## src/rtl/fifo_uart_pkg.sv

```systemverilog
// Shared types and constants for the FIFO-fed UART transmitter.
package fifo_uart_pkg;

  typedef enum logic [2:0] {
    IDLE,
    POP,
    LATCH,
    START,
    DATA,
    STOP
  } state_t;

  // Idle-high cycles (POP, LATCH) between a stop bit and the next start bit
  localparam int FRAME_GAP = 2;

  function automatic int baud_cnt_width(input int clks_per_bit);
    return (clks_per_bit > 1) ? $clog2(clks_per_bit) : 1;
  endfunction

endpackage

```

## src/rtl/uart_bit_timer.sv

```systemverilog
// Free-running baud counter; bit_end marks the last clk of each serial bit.
module uart_bit_timer
  import fifo_uart_pkg::*;
#(
  parameter int CLKS_PER_BIT = 16
) (
  input  logic clk,
  input  logic rst,
  input  logic clear,
  output logic bit_end
);

  localparam int W = baud_cnt_width(CLKS_PER_BIT);
  localparam logic [W-1:0] LAST = W'(CLKS_PER_BIT - 1);

  logic [W-1:0] cnt;

  always_ff @(posedge clk) begin
    if (rst || clear) begin
      cnt <= '0;
    end else if (cnt == LAST) begin
      cnt <= '0;
    end else begin
      cnt <= cnt + 1'b1;
    end
  end

  assign bit_end = (cnt == LAST);

endmodule

```

## src/rtl/fifo_uart_tx.sv

```systemverilog
// Pops bytes from the FIFO and serialises each as a UART 8N1 frame.
//   state | meaning
//   IDLE  | line high, waiting for enable and a non-empty FIFO
//   POP   | one-cycle rd_en strobe
//   LATCH | FIFO read data valid; captured into the shift register
//   START | start bit (low)
//   DATA  | payload bits, LSB first
//   STOP  | stop bit (high); last cycle pulses tx_done
module fifo_uart_tx
  import fifo_uart_pkg::*;
#(
  parameter int CLKS_PER_BIT = 16,
  parameter int DATA_WIDTH   = 8
) (
  input  logic                  clk,
  input  logic                  rst,
  input  logic                  enable,
  input  logic                  buf_empty,
  input  logic [DATA_WIDTH-1:0] buf_out,
  output logic                  rd_en,
  output logic                  tx,
  output logic                  busy,
  output logic                  tx_done,
  output logic [7:0]            bytes_sent
);

  localparam int IDX_W = (DATA_WIDTH > 1) ? $clog2(DATA_WIDTH) : 1;
  localparam logic [IDX_W-1:0] LAST_IDX = IDX_W'(DATA_WIDTH - 1);

  state_t                state_q;
  state_t                state_d;
  logic [DATA_WIDTH-1:0] shift_q;
  logic [IDX_W-1:0]      bit_idx_q;
  logic                  bit_end;
  logic                  clear;
  logic                  start_ok;

  // Clearing on the deciding cycle makes every state begin at count 0
  assign clear    = (state_d != state_q);
  assign start_ok = enable && !buf_empty;

  uart_bit_timer #(
    .CLKS_PER_BIT(CLKS_PER_BIT)
  ) u_bit_timer (
    .clk    (clk),
    .rst    (rst),
    .clear  (clear),
    .bit_end(bit_end)
  );

  always_ff @(posedge clk) begin
    if (rst) begin
      state_q <= IDLE;
    end else begin
      state_q <= state_d;
    end
  end

  always_comb begin
    state_d = state_q;
    case (state_q)
      IDLE:    if (start_ok) state_d = POP;
      POP:     state_d = LATCH;
      LATCH:   state_d = START;
      START:   if (bit_end) state_d = DATA;
      DATA:    if (bit_end && (bit_idx_q == LAST_IDX)) state_d = STOP;
      STOP:    if (bit_end) state_d = start_ok ? POP : IDLE;
      default: state_d = IDLE;
    endcase
  end

  always_ff @(posedge clk) begin
    if (rst) begin
      shift_q   <= '0;
      bit_idx_q <= '0;
    end else if (state_q == LATCH) begin
      shift_q   <= buf_out;
      bit_idx_q <= '0;
    end else if ((state_q == DATA) && bit_end) begin
      shift_q   <= shift_q >> 1;
      bit_idx_q <= (bit_idx_q == LAST_IDX) ? '0 : bit_idx_q + 1'b1;
    end
  end

  always_ff @(posedge clk) begin
    if (rst) begin
      bytes_sent <= '0;
    end else if ((state_q == STOP) && bit_end) begin
      bytes_sent <= bytes_sent + 8'd1;
    end
  end

  // Outputs decode registered state only
  always_comb begin
    rd_en   = (state_q == POP);
    busy    = (state_q != IDLE);
    tx_done = (state_q == STOP) && bit_end;
    case (state_q)
      START:   tx = 1'b0;
      DATA:    tx = shift_q[0];
      default: tx = 1'b1;
    endcase
  end

endmodule
```

## config.mk

```make
export PLATFORM = asap7
export DESIGN_NAME = fifo_uart_tx
export DESIGN_NICKNAME = d
export VERILOG_FILES = /design/src/rtl/fifo_uart_pkg.sv /design/src/rtl/uart_bit_timer.sv /design/src/rtl/fifo_uart_tx.sv
export SDC_FILE = /design/constraint.sdc
export NUM_CORES = 1
export LEC_CHECK = 0
export BUFFER_PORTS_ARGS = -buffer_cell BUFx2_ASAP7_75t_R
export CAP_MARGIN = 20
export CORE_MARGIN = 1
export CORE_UTILIZATION = 45
export CORNER = TC
export CTS_CLUSTER_SIZE = 10
export DETAILED_ROUTE_END_ITERATION = 7
export PLACE_DENSITY = 0.73
export SLEW_MARGIN = 10
export SYNTH_ARGS = -nofsm -noshare
export SYNTH_HDL_FRONTEND = slang
export SYNTH_SLANG_ARGS = --single-unit
```

## constraint.sdc

```tcl
# times in ps, capacitances in fF
create_clock -name clk -period 348 [get_ports clk]
set_input_delay 104.4 -clock clk [delete_from_list [all_inputs] [get_ports clk]]
set_output_delay 104.4 -clock clk [all_outputs]
set_load 5 [all_outputs]
```

==> impl_metrics.toml, run 1 <==
[outcome]
status = "complete, no violations"

[synth]
seq_area_frac_synth_pct = 36.3
syn-num-nets = 180
async_flop_share_pct = 0
syn_area_um2 = 20.9
synth_comb_area_leader = "simple AND/OR/NAND/NOR gates"
synth.distinct_cells = 27
syn_area_per_cell_um2 = 0.124
synthAdderAreaFrac_pct = 0
synth_ff_type = "DFFHQNx1"
netlist_instances = 168
synth-xor-area-share_pct = 3.07
synth_compound_area_share_pct = 22.4
synth_warnings = 1
synth-simple-area-share_pct = 28.3
synth_seq_cells = 26

[sta]
holdWs_ps = 56.4
tightest_slew_ps = 130
fin_crit_ps = 343
hold_violations = 0
slew_headroom_pct = 59.5
clock.fmax_mhz = 2910
grt_setup_unrepaired = "true"
skew_ps = 6.43
final.setup.tns_ps = 0
fin_crit_sh_pct = 98.7
setup_viol = 0
finalMaxSlewViolations = 0

[clock_network]
hold_buffers = 0
cts_buffers = 3
clock-sinks = 26
htreeDepth = 1
root_buffer = "BUFx2"
path_clk_slew_ps = 49
clock_latency_ps = 53
cts_tree = "done"
clockBufferDepth = 2

[pwr]
combPwrFrac_pct = 25.7
clkPwrFrac_pct = 21.1
p_int_mw = 0.128
vdd_drop_max_mv = 1.72
p_leak_nw = 23.8
power.density_nw_per_um2 = 7360
sw_frac_of_total_pct = 30.7
p_sw_mw = 0.0568
pwr-share-seq_pct = 53.2

[floorplan]
io_pins = 24
dieArea_um2 = 77.6
die_w_um = 8.81
initial_core_util_pct = 47.7
core-area_um2 = 43.7
row_count = 24
die-height_um = 8.81

[layout]
insertedDiodeCount = 0
final_util_pct = 57.4
drive_gt1_share_pct = 36.8
nFillCells = 239
nNetsFinal = 214
final_area_um2 = 25.1
area_growth_syn_to_layout_pct = 20.2
stdcell_count = 249

[routing]
totalWireLength_um = 394
drtAntennaViolNets = 0
routedWlPerCell_um = 1.58
route.detailed.drc = 0
vias = 1582
vias_per_cell = 6.35
firstDrtPassIters = 2
dr.first_iter.drc_count = 23

[setup_path]
critPathCaptureType = "output pin"
crit_path_start = "state_q[1]"
reg2reg_depth = 6
r2r-end = "shift_q[4]"
critPathMaxStageDelay_ps = 82
path_cells = "NAND2x1, OR3x1, OA21x2, BUFx2"
crit_slowest_cell = "DFFHQNx2"
critical_path.max_fanout = 6
start_kind = "register"
cp.required_ps = 244
worstPathArrival_ps = 239
ff2ff_setup_slack_ps = 46
crit_end = "tx"
r2r-start = "u_bit_timer.cnt[1]"
worstSetupPathType = "reg -> out"

[placed_design]
port_buffers = 23
placed_cells = 233
place.gp.congestion = 0.514
placedInstanceArea_um2 = 23.5
place.detailed.hpwl_um = 274

[global_routing]
grt_pass1_wl_um = 656
grt_max_degree = 19
grt-ovfl-total = 0
grt_pass1_vias = 1479
grt_usage_pct = 6.39

[run]
drv_cap = 0

[worst_hold_path]
hold_class = "reg -> reg"
area by class of cell:
class	count	area, um^2	area share, %
Tap cell	48	1.40	5.58
Timing Repair Buffer	41	3.44	13.7
Clock inverter	1	0.0729	0.291
Clock buffer	3	0.219	0.872
Multi-Input combinational cell	105	11.2	44.7
Inverter	25	1.12	4.47
Sequential cell	26	7.61	30.3
worst min-delay path by stage:
stage                        from             to  slack, ps  cells past startpoint
finish              bytes_sent[6]  bytes_sent[6]         56                      1
global route        bytes_sent[6]  bytes_sent[6]         60                      1
CTS                 bytes_sent[6]  bytes_sent[6]         56                      1
detailed placement  bytes_sent[6]  bytes_sent[6]         58                      1
global placement    bytes_sent[6]  bytes_sent[6]         56                      1
floorplan           bytes_sent[6]  bytes_sent[6]         54                      1
cell families (layout without fill, tap and decap cells):
logic type / Yosys count / in the layout
flip-flops: 26 / 26
XOR/XNOR: 4 / 4
AO/OA/AOI/OAI: 38 / 38
buffers and inverters: 37 / 70
AND/OR/NAND/NOR: 63 / 63
routing by layer:
metal / vias up / share of wire (%) / wire length (um) / GRT usage, %
M1: 651 / - / - / -
M2: 845 / 38 / 149 / 14.4
M3: 71 / 51 / 202 / 12.7
M4: 15 / 7.9 / 31 / 1.86
M5: 0 / 2.5 / 10 / 2.00
M6: 0 / 0 / 0 / 0
M7: - / 0 / 0 / 0
repair_timing:
| action | CTS | global route |
|---|---|---|
| setup endpoints to repair | 3 | 3 |
| resized for setup | 3 | 7 |
| pin swaps | 2 | 1 |
| setup buffers | 5 | 7 |
cells in the final DEF (no fill, tap or decap), drive strengths merged, types with 6 or more instances in the layout:
| cell type | n |
|---|---|
| AOI21 | 7 |
| AND3 | 17 |
| AOI211 | 6 |
| BUF | 44 |
| OAI21 | 7 |
| OR3 | 13 |
| DFFHQN | 26 |
| NAND2 | 6 |
| AND4 | 10 |
| OA21 | 8 |
| INV | 26 |
Yosys cell counts (all sizes together), types with 2 or more instances:
library cell / instances / area (um^2)
AND2: 5 / 0.437
AND3: 17 / 1.49
AND4: 10 / 1.02
AO21: 5 / 0.452
AOI21: 7 / 0.816
AOI211: 6 / 1.05
BUF: 12 / 0.977
DFFHQN: 26 / 7.58
INV: 25 / 1.09
NAND2: 6 / 0.525
OA21: 8 / 0.816
OA211: 3 / 0.350
OAI21: 7 / 0.816
OR2: 2 / 0.175
OR3: 13 / 1.14
OR4: 5 / 0.525
OR5: 3 / 0.350
XNOR2: 2 / 0.321
XOR2: 2 / 0.321
state kept, by name, indices dropped and copies added (netlist names):
register	flops
state_q	3
bit_idx_q	3
bytes_sent	8
shift_q	8
u_bit_timer.cnt	4
power groups by stage:
stage	combinational, mW	sequential [mW]	clock [mW]
after floorplan	0.0351	0.102	0
after global placement	0.0396	0.104	0
after detailed placement	0.0402	0.104	0
after CTS	0.0451	0.0983	0.0391
after global routing	0.0497	0.0987	0.0416
final	0.0474	0.0983	0.0390
through the flow:
| step | setup slack [ps] | total power [mW] |
|---|---|---|
| 2_1_floorplan | 28.0 | 0.138 |
| 3_3_place_gp | 48.7 | 0.143 |
| 3_5_place_dp | 47.8 | 0.144 |
| 4_1_cts | 0.609 | 0.182 |
| 5_1_grt | -4.29 | 0.190 |
| 6_report | 4.61 | 0.185 |
worst max-delay path, delay by kind of cell (launching register included):
family | cells | cell delay [ps]
AND/OR/NAND/NOR | 2 | 56
AO/OA/AOI/OAI | 1 | 21
flip-flops | 1 | 82
buffers and inverters | 1 | 26
Power figures use the tool's default switching activity.
==> inputs of run 2 (changes only) <==
- CTS_BUF_LIST: unset -> BUFx4_ASAP7_75t_R BUFx8_ASAP7_75t_R
- REMOVE_ABC_BUFFERS: unset -> 1
- SLEW_MARGIN: 10 -> 20
==> impl_metrics.toml, run 2 (synthesized netlist as in run 1, its figures left out) <==
[outcome]
status = "complete, no violations"

[routing]
wl_m2_um = 140
firstDrtPassIters = 5
vias = 1557
wl_m4_um = 30
topRoutingLayerUsed = "M5"
dr.first_iter.drc_count = 10
vias_per_cell = 6.36
drtAntennaViolNets = 0
route.detailed.drc = 0
totalWireLength_um = 373
wl_m3_um = 185
routedWlPerCell_um = 1.52

[global_routing]
grt_usage_pct = 6.28
grt_pass1_vias = 1458
grt_max_degree = 18
grt_pass1_wl_um = 637
grt-ovfl-total = 0

[pwr]
p_int_mw = 0.133
sw_frac_of_total_pct = 29.5
pwr-share-seq_pct = 51.8
vdd_drop_max_mv = 1.72
p_sw_mw = 0.0558
p_leak_nw = 22.9
combPwrFrac_pct = 24.3
power.density_nw_per_um2 = 7650
clkPwrFrac_pct = 23.8

[setup_path]
critical-path-top-delay-family = "simple AND/OR/NAND/NOR gates"
cp.required_ps = 244
start_kind = "register"
critical_path.max_fanout = 2
crit_slowest_cell = "DFFHQNx1"
worstSetupPathType = "reg -> out"
path_cells = "OR4x1, OR4x2, INVx2, BUFx4f"
worstPathArrival_ps = 236
critPathMaxStageDelay_ps = 58
critPathCaptureType = "output pin"
cp_num_buf_inv = 2

[run]
drv_cap = 0

[layout]
final_common_cell = "DFFHQNx1"
regArea_um2 = 7.60
reg_top3 = "bytes_sent x8, shift_q x8, u_bit_timer.cnt x4"
final_cell_mix = "25 x DFFHQNx1, 23 x INVx1, 22 x BUFx2, 17 x AND3x1, 13 x OR3x1"
area_growth_syn_to_layout_pct = 18.6
nFillCells = 238
multi_input_area_um2 = 11.2
drive_gt1_share_pct = 35.0
nNetsFinal = 210
insertedDiodeCount = 0

[floorplan]
initial_core_util_pct = 47.7
core-area_um2 = 43.7
io_pins = 24
row_count = 24
dieArea_um2 = 77.6
die_w_um = 8.81
die-height_um = 8.81

[sta]
fin_crit_sh_pct = 97.9
setup_slack_ps = 7.47
fin_crit_ps = 341
grt_setup_unrepaired = "false"
final.setup.tns_ps = 0
skew_ps = 3.73
tightest_slew_ps = 127
clock.fmax_mhz = 2940
finalMaxSlewViolations = 0
slew_headroom_pct = 60.2
holdWs_ps = 56.5
hold_violations = 0
setup_viol = 0

[clock_network]
clock-sinks = 26
root_buffer = "BUFx4"
clockBufferDepth = 2
path_clk_slew_ps = 29
clock_latency_ps = 56
hold_buffers = 0
htreeDepth = 1
cts_tree = "done"
cts_buffers = 3

[placed_design]
place.gp.congestion = 0.531
place.detailed.hpwl_um = 272
pre_cts_slack_ps = 46.9
port_buffers = 23

[worst_hold_path]
hold_class = "reg -> reg"
==> run 2: cell types whose count changed in the layout (fill, tap and decap cells not counted) <==
cell      change
BUFx2         -3
BUFx3         -4
BUFx4         +3
BUFx4f        +2
BUFx6f        -2
DFFHQNx1      +1
DFFHQNx2      -1
==> run 2: metrics by stage <==
stage	total power, mW	instances	instance area, um^2	util, %
after floorplan	0.135	156	19.9	-
after CTS	0.190	243	24.5	56.0
final	0.189	245	24.8	56.6
after detailed placement	0.144	233	23.5	53.7
after global routing	0.194	245	24.8	56.6
after global placement	0.143	233	23.5	53.7
==> run 2: final timing paths <==
check	startpoint	endpoint	slack, ps	cells after the start
setup / recovery	u_bit_timer.cnt[0]	tx_done	7	4
hold / removal	bytes_sent[6]	bytes_sent[6]	56	1
setup reg to reg	u_bit_timer.cnt[0]	shift_q[4]	66	5
hold reg to reg	bytes_sent[6]	bytes_sent[6]	56	1
==> run 2: power groups by stage <==
stage | logic [mW] | clock network (mW) | registers (mW)
floorplan | 0.0304 | 0 | 0.104
global placement | 0.0395 | 0 | 0.104
detailed placement | 0.0400 | 0 | 0.104
CTS | 0.0460 | 0.0459 | 0.0981
global route | 0.0481 | 0.0480 | 0.0983
finish | 0.0460 | 0.0451 | 0.0981
==> run 2: what timing repair did <==
item                                    in CTS  in global routing
pin swaps                                    1                  2
gates resized for setup                      2                  4
endpoints found under the setup margin       3                  3
setup buffers                                6                  2
==> run 2: per-layer routing <==
layer / vias to the layer above / track usage, %
M7: - / 0
M4: 19 / 2.18
M3: 70 / 12.4
M1: 643 / -
M2: 825 / 13.3
M6: 0 / 0
M5: 0 / 2.73
==> run 2: area by class of cell <==
type	instances	share of cell area (%)
multi-input cells	105	45.3
flip-flops and latches	26	30.7
repair buffers	37	12.2
well taps	48	5.65
inverters	25	4.53
clock buffers	3	1.24
clock inverters	1	0.294
==> inputs of run 3 (changes only) <==
- CORE_MARGIN: 1 -> 0.5
- CORE_UTILIZATION: 45 -> 54
- PLACE_DENSITY: 0.73 -> 0.83
==> impl_metrics.toml, run 3 (synthesized netlist as in run 1, its figures left out) <==
[outcome]
status = "complete, no violations"

[setup_path]
critPathMaxStageDelay_ps = 67
critPathCaptureType = "output pin"
worstPathArrival_ps = 236
ff2ff_setup_slack_ps = 36
path_cells = "BUFx3, OR3x1, OA21x2, BUFx2"
crit_path_start = "state_q[2]"
worstSetupPathType = "reg -> out"
cp_num_buf_inv = 2
cp.required_ps = 244
critical-path-top-delay-family = "flip-flops"
crit_slowest_cell = "DFFHQNx1"
start_kind = "register"
critical_path.max_fanout = 11
r2r-end = "bit_idx_q[2]"
reg2reg_depth = 7
r2r-start = "state_q[0]"

[routing]
route.detailed.drc = 0
drtAntennaViolNets = 0
wl_m2_um = 136
dr.first_iter.drc_count = 31
routedWlPerCell_um = 1.43
firstDrtPassIters = 2
topRoutingLayerUsed = "M5"
vias = 1534
wl_m3_um = 181
vias_per_cell = 6.39
wl_m4_um = 20
totalWireLength_um = 344

[clock_network]
cts_buffers = 3
hold_buffers = 0
clockBufferDepth = 2
root_buffer = "BUFx4"
clock_latency_ps = 54
clock-sinks = 26
htreeDepth = 1
cts_tree = "done"
path_clk_slew_ps = 26

[global_routing]
grt_usage_pct = 8.93
grt_pass1_vias = 1424
grt_max_degree = 14
grt-ovfl-total = 0
grt_pass1_wl_um = 589

[pwr]
p_int_mw = 0.132
vdd_drop_max_mv = 2.74
p_leak_nw = 22.6
p_sw_mw = 0.0530
power.density_nw_per_um2 = 7570
pwr-share-seq_pct = 53.3
sw_frac_of_total_pct = 28.7
clkPwrFrac_pct = 22.3
combPwrFrac_pct = 24.4

[placed_design]
place.gp.congestion = 0.477
pre_cts_slack_ps = 44.4
placedInstanceArea_um2 = 23.6
place.detailed.hpwl_um = 262
port_buffers = 23

[floorplan]
initial_core_util_pct = 57.1
die_w_um = 7.22
dieArea_um2 = 52.1
row_count = 22
io_pins = 24
core-area_um2 = 36.6
die-height_um = 7.22

[worst_hold_path]
hold_class = "reg -> reg"
whs_endpoint = "bytes_sent[6]"
hold_start = "bytes_sent[6]"
worstHoldPathCells = 1

[layout]
insertedDiodeCount = 0
final_area_um2 = 24.5
nNetsFinal = 210
final_cell_mix = "24 x INVx1, 24 x DFFHQNx1, 22 x BUFx2, 17 x AND3x1, 15 x BUFx3"
area_growth_syn_to_layout_pct = 17.1
drive_gt1_share_pct = 34.7
reg_top3 = "bytes_sent x8, shift_q x8, u_bit_timer.cnt x4"

[sta]
setup_slack_ps = 7.76
skew_ps = 2.44
hold_violations = 0
finalMaxSlewViolations = 0
fin_crit_ps = 340
final.setup.tns_ps = 0
slew_headroom_pct = 73.0
grt_setup_unrepaired = "false"
tightest_slew_ps = 86.5
fin_crit_sh_pct = 97.8
clock.fmax_mhz = 2940
setup_viol = 0

[run]
drv_cap = 0
[run 3: changes by cell type in the layout (fill, tap and decap cells not counted)]
cell,previous run,this run
BUFx6f,1,0
DFFHQNx1,25,24
BUFx3,12,15
INVx1,23,24
BUFx4f,2,0
INVx2,2,1
DFFHQNx2,1,2
INVx3,1,0
[run 3: final cells by class]
class                           count  area (um^2)
Inverter                           25         1.11
Multi-Input combinational cell    105         11.2
Sequential cell                    26         7.61
Timing Repair Buffer               37         2.92
Clock buffer                        3        0.306
Tap cell                           44         1.28
Fill cell                         191         12.1
[run 3: worst max-delay path by stage]
| stage | cells after the start | slack, ps | end |
|---|---|---|---|
| finish | 4 | 8 | tx |
| global route | 4 | 2 | tx |
| CTS | 4 | 0.8 | tx_done |
| detailed placement | 6 | 44 | bit_idx_q[2] |
| global placement | 4 | 49 | tx_done |
| floorplan | 3 | 4 | tx_done |
[run 3: metrics by stage]
step | hold slack, ps | util (%) | instances | total power [mW]
floorplan | 54.4 | - | 156 | 0.135
global placement | 55.5 | 64.4 | 231 | 0.143
detailed placement | 57.5 | 64.4 | 231 | 0.144
CTS | 57.2 | 66.1 | 237 | 0.184
global route | 59.2 | 66.9 | 240 | 0.189
finish | 58.1 | 66.9 | 240 | 0.185
[run 3: worst register-to-register path: cells and delay by family, from the launching register on]
family / cells / stage delay (ps)
buffers and inverters: 4 / 128
and+or+nand+nor: 3 / 101
DFF: 1 / 72
[run 3: metal layers]
metal / vias to the layer above / GRT usage [%]
M6: 0 / 0
M2: 814 / 20.3
M3: 62 / 18.7
M1: 642 / -
M7: - / 0
M4: 16 / 1.49
M5: 0 / 2.64
[run 3: repair_timing]
action / CTS / global route
resized for setup: 3 / 1
endpoints found under the setup margin: 3 / 3
pin swaps: 0 / 2
setup buffers: 3 / 3
[run 3: power by group through the flow]
stage / Sequential (mW) / Combinational [mW] / Clock [mW]
floorplan: 0.104 / 0.0304 / 0
global placement: 0.104 / 0.0398 / 0
detailed placement: 0.104 / 0.0406 / 0
CTS: 0.0991 / 0.0432 / 0.0418
global route: 0.0989 / 0.0470 / 0.0431
finish: 0.0986 / 0.0451 / 0.0413
